$ cat config.mk
export PLATFORM = ihp-sg13g2
export DESIGN_NAME = dmem_arbiter
export DESIGN_NICKNAME = d
export VERILOG_FILES = /design/src/rtl/dmem_pkg.sv /design/src/rtl/dmem_req_mux.sv /design/src/rtl/dmem_arbiter.sv
export SDC_FILE = /design/constraint.sdc
export NUM_CORES = 1
export LEC_CHECK = 0
export BUFFER_PORTS_ARGS = -buffer_cell sg13g2_buf_2
export CAP_MARGIN = 30
export CORE_MARGIN = 20
export CORE_UTILIZATION = 25
export DETAILED_ROUTE_END_ITERATION = 7
export GPL_ROUTABILITY_DRIVEN = 0
export PLACE_DENSITY = 0.6
export RECOVER_POWER = 100
export REMOVE_ABC_BUFFERS = 1
export SLEW_MARGIN = 20
export SYNTH_ARGS = -nofsm -noshare
export SYNTH_HDL_FRONTEND = slang
export SYNTH_SLANG_ARGS = --single-unit
$ cat constraint.sdc
create_clock -name clk -period 1.2 [get_ports clk]
set_input_delay 0.06 -clock clk [delete_from_list [all_inputs] [get_ports clk]]
set_output_delay 0.06 -clock clk [all_outputs]
set_load 0.01 [all_outputs]
$ cat src/rtl/dmem_pkg.sv
// Shared types and constants for the data-memory port (MEM stage, arbiter, data_memory).
package dmem_pkg;

  localparam int unsigned ADDR_W = 32;
  localparam int unsigned DATA_W = 32;
  localparam int unsigned MODE_W = 3;

  localparam logic [MODE_W-1:0] MODE_BYTE = 3'b000;
  localparam logic [MODE_W-1:0] MODE_HALF = 3'b001;
  localparam logic [MODE_W-1:0] MODE_WORD = 3'b010;

  typedef enum logic {
    S_SHARE = 1'b0,
    S_BURST = 1'b1
  } arb_state_t;

  typedef struct packed {
    logic              we;
    logic [MODE_W-1:0] mode;
    logic [ADDR_W-1:0] addr;
    logic [DATA_W-1:0] wdata;
  } mem_req_t;

  // Value presented to the memory when nobody holds the port
  localparam mem_req_t MEM_REQ_IDLE = '{we: 1'b0, mode: MODE_WORD, addr: '0, wdata: '0};

endpackage

$ cat src/rtl/dmem_req_mux.sv
// Routes the granted requester onto the memory port; idle defaults otherwise.
module dmem_req_mux
  import dmem_pkg::*;
(
  input  logic     core_gnt,
  input  logic     dma_gnt,
  input  mem_req_t core_req,
  input  mem_req_t dma_req,
  output mem_req_t mem_req
);

  // Grants are mutually exclusive; a denied store never reaches the memory
  always_comb begin
    mem_req = MEM_REQ_IDLE;
    if (core_gnt) begin
      mem_req = core_req;
    end else if (dma_gnt) begin
      mem_req = dma_req;
    end
  end

endmodule

$ cat src/rtl/dmem_arbiter.sv
// Data-memory arbiter: core priority, DMA starvation guard and bounded DMA bursts.
module dmem_arbiter
  import dmem_pkg::*;
#(
  parameter int unsigned STARVE_LIMIT = 4,
  parameter int unsigned MAX_BURST    = 8,
  parameter int unsigned CNT_W        = 4
) (
  input  logic              clk,
  input  logic              rst,
  input  logic              core_req,
  input  logic              core_we,
  input  logic [MODE_W-1:0] core_mode,
  input  logic [ADDR_W-1:0] core_addr,
  input  logic [DATA_W-1:0] core_wdata,
  output logic [DATA_W-1:0] core_rdata,
  output logic              core_stall,
  input  logic              dma_req,
  input  logic              dma_we,
  input  logic [MODE_W-1:0] dma_mode,
  input  logic [ADDR_W-1:0] dma_addr,
  input  logic [DATA_W-1:0] dma_wdata,
  input  logic              dma_last,
  output logic              dma_gnt,
  output logic [DATA_W-1:0] dma_rdata,
  output logic              dma_rvalid,
  output logic              mem_we,
  output logic [MODE_W-1:0] mem_mode,
  output logic [ADDR_W-1:0] mem_addr,
  output logic [DATA_W-1:0] mem_wdata,
  input  logic [DATA_W-1:0] mem_rdata
);

  arb_state_t        state_q, state_d;
  logic [CNT_W-1:0]  starve_cnt_q, starve_cnt_d;
  logic [CNT_W-1:0]  burst_cnt_q, burst_cnt_d;
  logic [CNT_W-1:0]  beat_cnt;
  logic              core_pri_q, core_pri_d;
  logic [DATA_W-1:0] dma_rdata_q, dma_rdata_d;
  logic              dma_rvalid_q, dma_rvalid_d;
  logic              core_gnt;
  mem_req_t          core_bus, dma_bus, mem_bus;

  // Grant decision from registered state and live requests; nothing granted in reset
  always_comb begin
    core_gnt = 1'b0;
    dma_gnt  = 1'b0;
    if (!rst) begin
      if (state_q == S_BURST) begin
        dma_gnt = dma_req;
      end else if (core_req && dma_req) begin
        if (!core_pri_q && (starve_cnt_q >= CNT_W'(STARVE_LIMIT))) begin
          dma_gnt = 1'b1;
        end else begin
          core_gnt = 1'b1;
        end
      end else begin
        core_gnt = core_req;
        dma_gnt  = dma_req;
      end
    end
  end

  assign core_stall = ~rst & core_req & ~core_gnt;
  assign core_rdata = mem_rdata;
  assign beat_cnt   = burst_cnt_q + CNT_W'(1);

  // Next-state: burst tracking, starvation counter and DMA read capture
  always_comb begin
    state_d      = state_q;
    burst_cnt_d  = burst_cnt_q;
    core_pri_d   = 1'b0;
    starve_cnt_d = starve_cnt_q;
    dma_rvalid_d = dma_gnt & ~dma_we;
    dma_rdata_d  = dma_rdata_q;

    if (dma_gnt || !dma_req) begin
      starve_cnt_d = '0;
    end else if (starve_cnt_q < CNT_W'(STARVE_LIMIT)) begin
      starve_cnt_d = starve_cnt_q + CNT_W'(1);
    end

    if (dma_gnt && !dma_we) begin
      dma_rdata_d = mem_rdata;
    end

    case (state_q)
      S_SHARE: begin
        if (dma_gnt && !dma_last) begin
          state_d     = S_BURST;
          burst_cnt_d = CNT_W'(1);
        end
      end
      S_BURST: begin
        if (dma_gnt) begin
          if (dma_last) begin
            state_d     = S_SHARE;
            burst_cnt_d = '0;
          end else if (beat_cnt >= CNT_W'(MAX_BURST)) begin
            // Forced release: hand the core one guaranteed cycle
            state_d     = S_SHARE;
            burst_cnt_d = '0;
            core_pri_d  = 1'b1;
          end else begin
            burst_cnt_d = beat_cnt;
          end
        end
      end
      default: state_d = S_SHARE;
    endcase
  end

  // State and response registers with synchronous reset
  always_ff @(posedge clk) begin
    if (rst) begin
      state_q      <= S_SHARE;
      starve_cnt_q <= '0;
      burst_cnt_q  <= '0;
      core_pri_q   <= 1'b0;
      dma_rdata_q  <= '0;
      dma_rvalid_q <= 1'b0;
    end else begin
      state_q      <= state_d;
      starve_cnt_q <= starve_cnt_d;
      burst_cnt_q  <= burst_cnt_d;
      core_pri_q   <= core_pri_d;
      dma_rdata_q  <= dma_rdata_d;
      dma_rvalid_q <= dma_rvalid_d;
    end
  end

  assign dma_rdata  = dma_rdata_q;
  assign dma_rvalid = dma_rvalid_q;

  assign core_bus = '{we: core_we, mode: core_mode, addr: core_addr, wdata: core_wdata};
  assign dma_bus  = '{we: dma_we, mode: dma_mode, addr: dma_addr, wdata: dma_wdata};

  dmem_req_mux u_req_mux (
    .core_gnt (core_gnt),
    .dma_gnt  (dma_gnt),
    .core_req (core_bus),
    .dma_req  (dma_bus),
    .mem_req  (mem_bus)
  );

  assign mem_we    = mem_bus.we;
  assign mem_mode  = mem_bus.mode;
  assign mem_addr  = mem_bus.addr;
  assign mem_wdata = mem_bus.wdata;

endmodule

== Yosys cells after proc, flatten, opt, wreduce, memory -nomap -nowiden ==
Cells that the tools add are included.

* Register bits: 43
* Latch bits: 0
* RAM bits: 0
* ROM bits: 0
* Input bits: 173
* Output and inout port bits: 135
* Logic and storage cells: 54
* Memories: 0

* Add/subtract/negate cells: 2
* $mul: 0
* Div/mod/pow operators: 0
* Order comparisons: 3
* Equality and inequality tests: 2
* Shift operators: 0
* Muxes and demuxes: 21
* Bitwise gates (word level): 8
* Reduce and logical (&&, ||, !) cells: 12

{| class="wikitable"
|+ Operators with widths
! kind !! number
|-
| 68-bit two-way mux || 2
|-
| 4-bit two-way mux || 4
|-
| 1-bit two-way mux || 13
|-
| 4-bit by 1-bit adder with 4-bit output, second input constant || 2
|-
| 4-bit case mux with 2 select lines || 1
|-
| 1-bit inverter || 5
|-
| 4-bit by 3-bit >= comparator with 1-bit output, second input constant || 1
|-
| 4-bit >= comparator, second input constant || 1
|-
| 1-bit logical AND || 4
|-
| 1-bit zero test || 4
|-
| 4-bit by 3-bit < comparator with 1-bit output, second input constant || 1
|-
| 2-bit != test, second input constant || 2
|-
| 4-bit OR reduction || 1
|-
| 1-bit AND || 3
|-
| 1-bit case mux with 2 select lines || 1
|-
| 2-bit AND reduction || 1
|-
| 2-bit OR reduction || 1
|-
| 1-bit logical OR || 1
|}

== Logic depth before layout (Yosys ltp) ==
Gate-level depths: netlist of run 1.

* Depth after elaboration: 9
* Depth in mapped cells: 8
* Depth with buffers taken out: 4

== By module ==
A second synthesis of run 1 with hierarchy kept.

* Cells, all modules: 453
* Area total of the unflattened synthesis: 5766.2 µm²

{| class="wikitable"
|+ By module, submodules not included
! module !! instances !! cells each !! area each (µm²) !! seq. area each (µm²)
|-
| dmem_arbiter || 1 || 233 || 4064.3 || 2057.5
|-
| dmem_req_mux || 1 || 220 || 1701.9 || 0.0
|}

== Worst setup path after synthesis of run 1 ==
Ideal clock, no wire load.

* Kind: reg-to-reg
* Start: register state_q
* End: register dma_rdata_q[0] (netlist: dma_rdata[0])
* Library setup time: 0.122 ns
* Arrival time: 0.887 ns
* Required time: 1.078 ns
* Path slack: 0.191 ns
* Stages on the path, launching flop included: 7
* Path buffers: 2
* Clock period less this slack: 1.009 ns
* Path through: dfrbpq_1 -> buf_8 -> nand2b_2 -> a22oi_1 -> nor2_2 -> buf_8 -> mux2_1

* Longest elaborated chain between the ends: 3

{| class="wikitable"
|+ Ends and longest elaborated chain
! element !! RTL line !! text
|-
| start: declaration || dmem_arbiter.sv:34 || <nowiki>arb_state_t state_q, state_d;</nowiki>
|-
| start signal: assignment || dmem_arbiter.sv:123 || <nowiki>state_q <= state_d;</nowiki>
|-
| 1-bit two-way mux || dmem_arbiter.sv:49 || <nowiki>if (state_q == S_BURST) begin</nowiki>
|-
| 1-bit two-way mux || dmem_arbiter.sv:48 || <nowiki>if (!rst) begin</nowiki>
|-
| 1-bit logical AND || dmem_arbiter.sv:83 || <nowiki>if (dma_gnt && !dma_we) begin</nowiki>
|-
| end signal: assignment || dmem_arbiter.sv:127 || <nowiki>dma_rdata_q <= dma_rdata_d;</nowiki>
|-
| end: declaration || dmem_arbiter.sv:39 || <nowiki>logic [DATA_W-1:0] dma_rdata_q, dma_rdata_d;</nowiki>
|}

Every way passes these cells.
A chain may end at the register's enable or synchronous reset.

== Worst setup path after layout of run 1 ==
* Start: register starve_cnt_q[2]
* End: output port mem_addr[16]

* Longest elaborated chain between the ends: 8
* Elaborated cells between the ends (all ways): 12
* Those cells by class: order compare (1); mux (10); reduce/logical (1)

{| class="wikitable"
|+ Ends and longest elaborated chain
! element !! RTL line !! text
|-
| start: declaration || dmem_arbiter.sv:35 || <nowiki>logic [CNT_W-1:0] starve_cnt_q, starve_cnt_d;</nowiki>
|-
| start signal: assignment || dmem_arbiter.sv:124 || <nowiki>starve_cnt_q <= starve_cnt_d;</nowiki>
|-
| 4-bit by 3-bit >= comparator with 1-bit output (*) || dmem_arbiter.sv:52 || <nowiki>if (!core_pri_q && (starve_cnt_q >= CNT_W'(STARVE_LIMIT))) begin</nowiki>
|-
| 1-bit logical AND (*) || dmem_arbiter.sv:52 ||
|-
| 1-bit two-way mux || dmem_arbiter.sv:52 ||
|-
| 1-bit two-way mux || dmem_arbiter.sv:51 || <nowiki>end else if (core_req && dma_req) begin</nowiki>
|-
| 1-bit two-way mux || dmem_arbiter.sv:49 ||
|-
| 1-bit two-way mux || dmem_arbiter.sv:48 ||
|-
| 68-bit two-way mux || dmem_req_mux.sv:17 || <nowiki>end else if (dma_gnt) begin</nowiki>
|-
| 68-bit two-way mux (*) || dmem_req_mux.sv:15 || <nowiki>if (core_gnt) begin</nowiki>
|-
| end: declaration || dmem_arbiter.sv:29 || <nowiki>output logic [ADDR_W-1:0] mem_addr,</nowiki>
|}

Every way passes the cells marked *; elsewhere a longest branch is shown, timed or not.

==> results.md, run 1 <==
- Status: finished, violations left
- Failing checks: setup timing
- Drt wl/cell: 26.3 µm
- RSZ-0062 raised after global routing: true
- Initial Util: about 26%
- Clock Path Buffers: 2
- Row count: 41
- Pre-CTS setup slack: -0.0125 ns
- CTS H-Tree Depth: 3
- Period utilisation layout: 101%
- #FFs+latches synth: 42
- PD cells: 394 mW/mm²
- Cell count after placement: 814
- XOR/XNOR Fraction of Synth Area: less than 1%
- Hold Slack: between 0.03 and 0.04 ns
- Diodes inserted: 0
- # setup viols final: 1
- Port bufs: approximately 300
- Well Taps: 0
- Remaining Overflow, GRT: 0
- Max incr delay on CP: 0.19 ns
- Clock latency at the later pin of the worst-skew pair: about 0.17 ns
- Peak supply drop: 4.32 mV
- Setup ws final: -0.0150 ns
- Router iterations before antenna repair: 4
- Post-Layout Cell Count: 837
- Die Y: ~200 µm
- Post-synthesis cell count: around 470
- Skew final: 0.00225 ns
- CP arrival: around 1.2 ns
- Largest net degree at the start of global routing: 9
- Synthesized area: 0.00637 mm²
- Die Area: 0.0399 mm²
- Fin util: 40.8%
- Synth-to-layout area growth: 58.4%
- Metal4 routed WL: 168 µm
- DR WL Metal3: 12400 µm
- Final #Nets: 1006
- Kind of end point of the critical path: output port
- Slowest CP cell: dfrbpq_2
- Fin. Hold Viols: 0
- GRT Resource Usage Total: around 6.8%
- Tmin final: 1.22 ns
- Complex-gate fraction of the synthesized area: about 12%
- Post-synthesis simple-gate area fraction: 34.5%
- YS warnings: 1
- Pleak: slightly below 1000 nW
- Vias in the first global route: about 4200
- Via density per instance: 4.85
- Core region area: between 0.02 and 0.025 mm²
- Commonest non-fill, non-tap cell in the layout: buf_2
- Final WL: 22000 µm
- CTS tree: built
- Crit path required time: ~1.1 ns
- I/O pins: 308
- Largest family of logic cells by synthesized area: simple AND/OR/NAND/NOR gates
- Leading cell types in the layout, fill and taps excluded: 252 x buf_2, 114 x buf_1, 69 x nor2b_1
- CTS buffer count: 9
- Slew Viols, Final: 0
- Register area share after synthesis: 32.3%
- Post-route ant nets: 0
- Number of antenna violations at the first check in global routing: 0
- CP cell instances: or2_1 -> a21oi_2 -> buf_8 -> buf_8 -> nand3b_1 -> a21oi_2 -> buf_2
- Post-DP HPWL: approximately 19000 µm
- Clock Tree Root: buf_8
- Max-Cap Viols: 0
- Yosys cell types: 28
- DRT Metal2 WL: 9480 µm
- DR vias: 4063
- DR iter-0 viols: 125
- CP startpoint kind: flip-flop
- Clock sink count: 42
- Crit Path Class: reg -> out
- Post-Synthesis Mean Instance Area: 13.6 µm²
- Overall power: between 3 and 4 mW
- Fmax: 0.823 GHz
- CP Max Fanout: 8
- Slew @ Worst Pin: 0.207 ns
- Post-route DRC violation count: 0
- Post-synthesis mux area share: under 10%
- Die W: around 200 µm
- Slew HR: 91.7%
- Share of layout cells above drive strength 1: about 39%
- Clock transition at the registers of the reported paths: 0.03 ns
- Max-fanout violation count: 0
- Worst hold path type: in -> reg
- First-pass GRT wire length: 30000 µm
-- path summary, 6_finish.rpt --
| kind | from | endpoint | slack [ns] | cells past startpoint |
|---|---|---|---|---|
| setup reg to reg | starve_cnt_q[2] | dma_rdata[24] | 0.11 | 6 |
| hold / removal | dma_we | dma_rvalid | 0.04 | 2 |
| setup / recovery | starve_cnt_q[2] | mem_addr[16] | -0.02 | 7 |
| hold reg to reg | starve_cnt_q[2] | starve_cnt_q[2] | 0.30 | 2 |
-- flip-flops by register name, indices dropped and copies added, names as in the netlist --
register	count
core_pri_q	1
state_q	1
burst_cnt_q	3
dma_rvalid	1
dma_rdata	32
starve_cnt_q	4
-- what timing repair did --
item	CTS	global route
setup buffers	5	4
hold buffers	0	0
pin swaps	8	35
resized for setup	16	53
setup endpoints to repair	62	93
-- per-layer routing --
metal   vias up  part of all wire, %  global-route usage [%]
Metal1     2259                    -                       -
Metal5        -                    0                       0
Metal3       38                   56                    13.6
Metal4        0                 0.76                       0
Metal2     1766                   43                    13.3
-- cell families (layout without fill, tap and decap cells) --
kind of cell    count (synthesis)  in the layout
other cells                     1             42
simple gates                  228            228
mux                            32             32
buf+inv                        86            413
flops                          42             42
compound gates                 78             78
xor+xnor                        2              2
-- worst max-delay path: cells and delay by family (launching register included) --
| family | cells | cell delay, ns |
|---|---|---|
| AO/OA/AOI/OAI | 2 | 0.23 |
| buffers and inverters | 3 | 0.32 |
| flip-flops | 1 | 0.19 |
| AND/OR/NAND/NOR | 2 | 0.25 |
-- through the flow --
stage	instance area, µm²	setup TNS, ns
6_report	10100	-0.0150
5_1_grt	10100	-3.40
4_1_cts	9800	-0.0423
3_5_place_dp	9460	-0.0427
3_3_place_gp	9450	0
2_1_floorplan	5950	-62.16
-- cells in the mapped netlist (all sizes together) --
master | count | area, µm²
nand3b | 68 | 864
xnor2 | 2 | 29.0
dfrbpq | 42 | 2060
tiehi | 1 | 7.26
nor3 | 5 | 45.4
nand2b | 4 | 41.7
inv | 8 | 43.5
mux2 | 32 | 584
a21oi | 72 | 659
buf | 78 | 715
and2 | 2 | 18.1
nor2b | 70 | 639
o21ai | 1 | 9.07
nand2 | 68 | 494
a22oi | 1 | 10.8
nand4 | 1 | 10.9
a221oi | 4 | 58.1
or2 | 2 | 20.0
nor2 | 6 | 47.2
nand3 | 2 | 18.1
-- cell type report --
class | instances | area, µm²
Clock buffer | 9 | 212
Clock inverter | 6 | 32.7
Fill cell | 1639 | 14600
Inverter | 8 | 43.5
Multi-Input combinational cell | 340 | 3690
Sequential cell | 42 | 2060
Tie cell | 42 | 305
Timing Repair Buffer | 390 | 3750
-- report_power, final --
part / internal, mW / total, mW / switching [mW]
combinational: 0.590 / 1.06 / 0.465
sequential: 1.96 / 1.97 / 0.0156
clock: 0.566 / 0.942 / 0.376
total: 3.12 / 3.97 / 0.857
(Power assumes the default switching activity.)
==> run 2, diff against run 1 <==
PLACE_DENSITY = 0.62   (was 0.6)
clock period = 1.1 ns   (was 1.2 ns; I/O delays follow)
==> run 2 against run 1 <==
- the flow still finishes with violations (setup timing)
- clock power increased by 8%
- critical path depth increased by 1
- first-iteration DRC count decreased by 8.0%
- non-clock buffer count increased by 7
- die area unchanged
- global-route usage increased by 0.12 points
- sequential power increased by 9%
- largest cell class unchanged
- total power increased by 9.5%
- via count increased by 0.76%
- routed wire length about the same
- clock skew decreased by 0.00051 ns
==> results.md, run 2 (synthesis results as in run 1) <==
- Final-layout fill cell count: 1600
- # setup viols final: 66
- RR Endpoint: starve_cnt_q[2]
- Worst hold path type: in -> reg
- Die W: 200 µm
- Clock Path Buffers: 2
- Slowest CP cell: dfrbpq_2
- Seq pwr share: around half
- Reg area: about 0.0021 mm²
- Kind of end point of the critical path: output port
- DR iter-0 viols: 115
- Worst path depth: 8
- CP startpoint kind: flip-flop
- R2R setup slack: 0.02 ns
- Skew final: 0.00174 ns
- Pint: 3.42 mW
- Initial Util: 25.8%
- RSZ-0062 raised after global routing: true
- Setup ws final: -0.0902 ns
- Drt wl/cell: 26.1 µm
- Crit Path Class: reg -> out
- Status: finished, violations left
- Pre-CTS setup slack: -0.0399 ns
- Via density per instance: 4.85
- Fmax: 0.840 GHz
- Row count: 41
- Clock Tree Root: buf_8
- Worst setup endpoint: mem_wdata[14]
- Tmin final: 1.19 ns
- Vias in the first global route: 4402
- Remaining Overflow, GRT: 0
- Post-route ant nets: 0
- Crit-path most repeated cell: buf_2
- R2R cell count: 6
- Number of antenna violations at the first check in global routing: 0
- GRT Resource Usage Total: under 10%
- CP delay by family, top: buffers and inverters
- Post-route DRC violation count: 0
- Router iterations before antenna repair: 4
- Final WL: 22000 µm
- CP Max Fanout: 8
- Period utilisation layout: 108%
- Hold Slack: 0.0321 ns
- Failing checks: setup timing
- Slew @ Worst Pin: 0.207 ns
- Max reg flops: 32
- Max incr delay on CP: around 0.18 ns
- Max-fanout violation count: 0
- Die Y: 200 µm
- Slew HR: 91.7%
- Crit. Startpoint: starve_cnt_q[3]
- Reg-to-reg startpoint: starve_cnt_q[3]
- Switching pwr: 0.925 mW
- Post-DP HPWL: approximately 19000 µm
- Port bufs: 307
- CTS buffer count: 9
- Combinational power share: about 27%
- Peak supply drop: about 3.2 mV
- Well Taps: 0
- Max-Cap Viols: 0
- Die Area: approximately 0.04 mm²
- CP bufs+invs: 4
- Clock sink count: 42
- CTS H-Tree Depth: 3
- Commonest non-fill, non-tap cell in the layout: buf_2
- Leading cell types in the layout, fill and taps excluded: 249 x buf_2, 116 x buf_1, 69 x nor2b_1
- CP arrival: 1.14 ns
- Sw frac: 21.3%
- First-pass GRT wire length: 30700 µm
- Diodes inserted: 0
- CP cell instances: or2_1 -> a21oi_2 -> buf_8 -> buf_16 -> buf_2 -> nand2_1 -> a21oi_1 -> buf_2
- Crit path required time: roughly 1.0 ns
- CTS tree: built
- Setup_tns: -3.27 ns
- Multi-input logic area: 0.00366 mm²
- Core region area: 0.0247 mm²
- Clock latency at the later pin of the worst-skew pair: 0.17 ns
- Pleak: 971 nW
- Largest net degree at the start of global routing: 9
- PD cells: 426 mW/mm²
- Clock transition at the registers of the reported paths: 0.03 ns
- Share of layout cells above drive strength 1: 38.2%
- Slew Viols, Final: 0
- Synth-to-layout area growth: 60.2%
- Clock Power Share: 23.4%
- Fin. Hold Viols: 0
- I/O pins: about 310
- DR vias: 4094
- Final #Nets: 1013
## run 2: power groups by stage
stage          Sequential (mW)  Combinational [mW]  Clock [mW]
2_1_floorplan             2.18               0.408           0
3_3_place_gp              2.17                1.07           0
3_5_place_dp              2.17                1.08           0
4_1_cts                   2.16                1.15        1.07
5_1_grt                   2.16                1.27        1.13
6_report                  2.15                1.18        1.02
## run 2: how the worst min path moves through the flow
| stage | from | to | slack, ns | depth (start not counted) |
|---|---|---|---|---|
| after floorplan | mem_rdata[0] | core_rdata[0] | 0.11 | 0 |
| after global placement | dma_we | dma_rvalid | 0.21 | 2 |
| after detailed placement | dma_we | dma_rvalid | 0.21 | 2 |
| after CTS | dma_we | dma_rvalid | 0.02 | 2 |
| after global routing | dma_we | dma_rvalid | 0.02 | 2 |
| final | dma_we | dma_rvalid | 0.03 | 2 |
## run 2: repair_timing
action                                  CTS  global route
pin swaps                                39            16
hold buffers                              0             0
gates resized for setup                  39            24
endpoints found under the setup margin   75           105
setup buffers                             8             2
## run 2: per-stage QoR
stage               util (%)  std cells  power, mW  area [µm²]
CTS                     41.1        843       4.37       10100
global route            41.3        844       4.55       10200
finish                  41.3        844       4.35       10200
floorplan                  -        432       2.59        5950
global placement        38.8        819       3.25        9580
detailed placement      38.8        820       3.25        9590
## run 2: layer usage
metal / vias up / share of wire [%] / wire length (µm) / GRT usage, %
Metal5: - / 0.023 / 5 / 0
Metal4: 2 / 0.45 / 99 / 0
Metal3: 26 / 54 / 12000 / 13.1
Metal2: 1793 / 45 / 9940 / 14.5
Metal1: 2273 / - / - / -
## run 2: final cells by class
class                   instances  share of cell area (%)
tie cells                      42                    2.99
clock buffers                   9                    2.08
multi-input cells             340                    35.8
flip-flops and latches         42                    20.2
repair buffers                397                    38.2
clock inverters                 6                   0.320
inverters                       8                   0.427
==> run 3, diff against run 2 <==
CELL_PAD_IN_SITES_DETAIL_PLACEMENT = 1   (was default)
CELL_PAD_IN_SITES_GLOBAL_PLACEMENT = 1   (was default)
PLACE_DENSITY = 0.82   (was 0.62)
==> run 3 against run 2 <==
- the flow still finishes with violations (setup timing)
- cell area up 3.6%
- first-iteration DRC count grew 23%
- final cell count shrank 0.59%
- setup slack worse by 0.022 ns
- global-route usage increased by 0.95 points
- total power rose by 2.8%
- clock power about the same
==> results.md, run 3 (synthesis results as in run 1) <==
- Final #Nets: roughly 1000
- Hold EP: dma_rvalid
- Leading cell types in the layout, fill and taps excluded: 248 x buf_2, 107 x buf_1, 69 x nor2b_1
- CTS buffer count: 9
- Number of antenna violations at the first check in global routing: 0
- Fin. Hold Viols: 0
- DP Area: 0.00957 mm²
- Core region area: 0.0247 mm²
- DR iter-0 viols: ~140
- Port bufs: 307
- Initial Util: between 20 and 30%
- Row count: 41
- Max-Cap Viols: 0
- Diodes inserted: 0
- Peak supply drop: 4.28 mV
- Reg-to-reg startpoint: starve_cnt_q[2]
- Status: finished, violations left
- Tmin final: between 1 and 1.5 ns
- Clock Tree Root: buf_8
- Pre-CTS setup slack: -0.0763 ns
- Post-route DRC violation count: 0
- Commonest non-fill, non-tap cell in the layout: buf_2
- Pleak: 874 nW
- Synth-to-layout area growth: 66.1%
- CTS H-Tree Depth: 3
- Slew HR: between 90% and 100%
- Die Area: around 0.04 mm²
- # setup viols final: 90
- PD cells: 423 mW/mm²
- Die W: 200 µm
- Well Taps: 0
- Share of layout cells above drive strength 1: 41.6%
- R2R setup slack: -0.02 ns
- Hold_buf cts: 0
- Max reg flops: 32
- Drt wl/cell: 29.5 µm
- Post-route ant nets: 0
- RSZ-0062 raised after global routing: true
- Vias in the first global route: 4540
- Worst hold path type: in -> reg
- Clock sink count: 42
- Largest net degree at the start of global routing: 9
- Crit Path Class: reg -> out
- Fmax: 0.825 GHz
- CTS tree: built
- Post-Layout Cell Count: 839
- Slew Viols, Final: 0
- Clock transition at the registers of the reported paths: 0.03 ns
- Clock Path Buffers: 2
- CP Max Fanout: 8
- Hold Path Stages: 2
- Period utilisation layout: 110%
- Slew @ Worst Pin: approximately 0.2 ns
- GRT Resource Usage Total: approximately 7.8%
- Critical hold path startpoint: dma_we
- CP startpoint kind: flip-flop
- Clock latency at the later pin of the worst-skew pair: 0.17 ns
- Setup ws final: -0.112 ns
- Remaining Overflow, GRT: 0
- First-pass GRT wire length: 34600 µm
- Skew final: 0.00181 ns
- DR vias: ~4200
- Router iterations before antenna repair: 4
- Hold Slack: between 0.03 and 0.04 ns
- Cell count after placement: 815
- Overall power: approximately 4.5 mW
- I/O pins: 308
- Kind of end point of the critical path: output port
- RR Endpoint: dma_rdata[26]
- Max-fanout violation count: 0
- Die Y: 200 µm
- Via density per instance: 4.95
- Post-DP HPWL: 20900 µm
- Final-layout fill cell count: 1879
- Crit path required time: 1.04 ns
- Final WL: 24700 µm
- Post-route cell area: 0.0106 mm²
- CP arrival: between 1 and 1.5 ns
- R2R cell count: 7
- Failing checks: setup timing
==> run 3: cell count changes in the layout (fill, tap and decap cells not counted), sizes merged <==
| cell | previous run | this run |
|---|---|---|
| buf | 406 | 401 |
==> run 3: final cells by class <==
class / instances / area, µm² / area share (%)
Clock buffer: 9 / 212 / 2.01
Clock inverter: 6 / 32.7 / 0.309
Inverter: 8 / 43.5 / 0.412
Multi-Input combinational cell: 340 / 3760 / 35.6
Sequential cell: 42 / 2060 / 19.5
Tie cell: 42 / 305 / 2.88
Timing Repair Buffer: 392 / 4160 / 39.4
==> run 3: how the worst max path moves through the flow <==
stage / from / to / cells after the start
5_1_grt: starve_cnt_q[2] / mem_wdata[2] / 8
3_5_place_dp: starve_cnt_q[2] / mem_wdata[15] / 8
2_1_floorplan: state_q / mem_addr[0] / 4
4_1_cts: starve_cnt_q[3] / mem_wdata[11] / 8
3_3_place_gp: starve_cnt_q[2] / mem_wdata[12] / 7
6_report: starve_cnt_q[2] / mem_addr[23] / 8
==> run 3: worst max-delay path, cell delays in order (launching register included) <==
cell and delay [ns]:
dfrbpq_1 0.17, or2_1 0.12, a21oi_2 0.09, buf_8 0.10, buf_8 0.08, buf_8 0.08
nand3b_1 0.14, a21oi_2 0.09, buf_2 0.11
==> run 3: timing repair <==
item | in CTS | in global routing
pin swaps | 52 | 25
setup buffers | 6 | 4
setup endpoints to repair | 69 | 104
resized for setup | 60 | 37
==> run 3: metal layers <==
layer | up-vias | track usage, % | wire length [µm] | share of wire [%]
Metal3 | 25 | 14.1 | 12800 | 52
Metal1 | 2267 | - | - | -
Metal2 | 1864 | 17.5 | 11800 | 48
Metal5 | - | 0 | 0 | 0
Metal4 | 0 | 0 | 140 | 0.57
==> run 3: through the flow <==
step	util (%)	setup TNS, ns
after floorplan	-	-72.54
after global placement	38.7	0
after detailed placement	38.8	-0.572
after CTS	41.9	-4.00
after global routing	42.8	-14.46
final	42.8	-4.21
==> run 3: where the power goes <==
part           switching, mW  total [mW]  internal (mW)
Clock                  0.404        1.02          0.617
Combinational          0.556        1.30          0.739
Sequential            0.0174        2.15           2.14
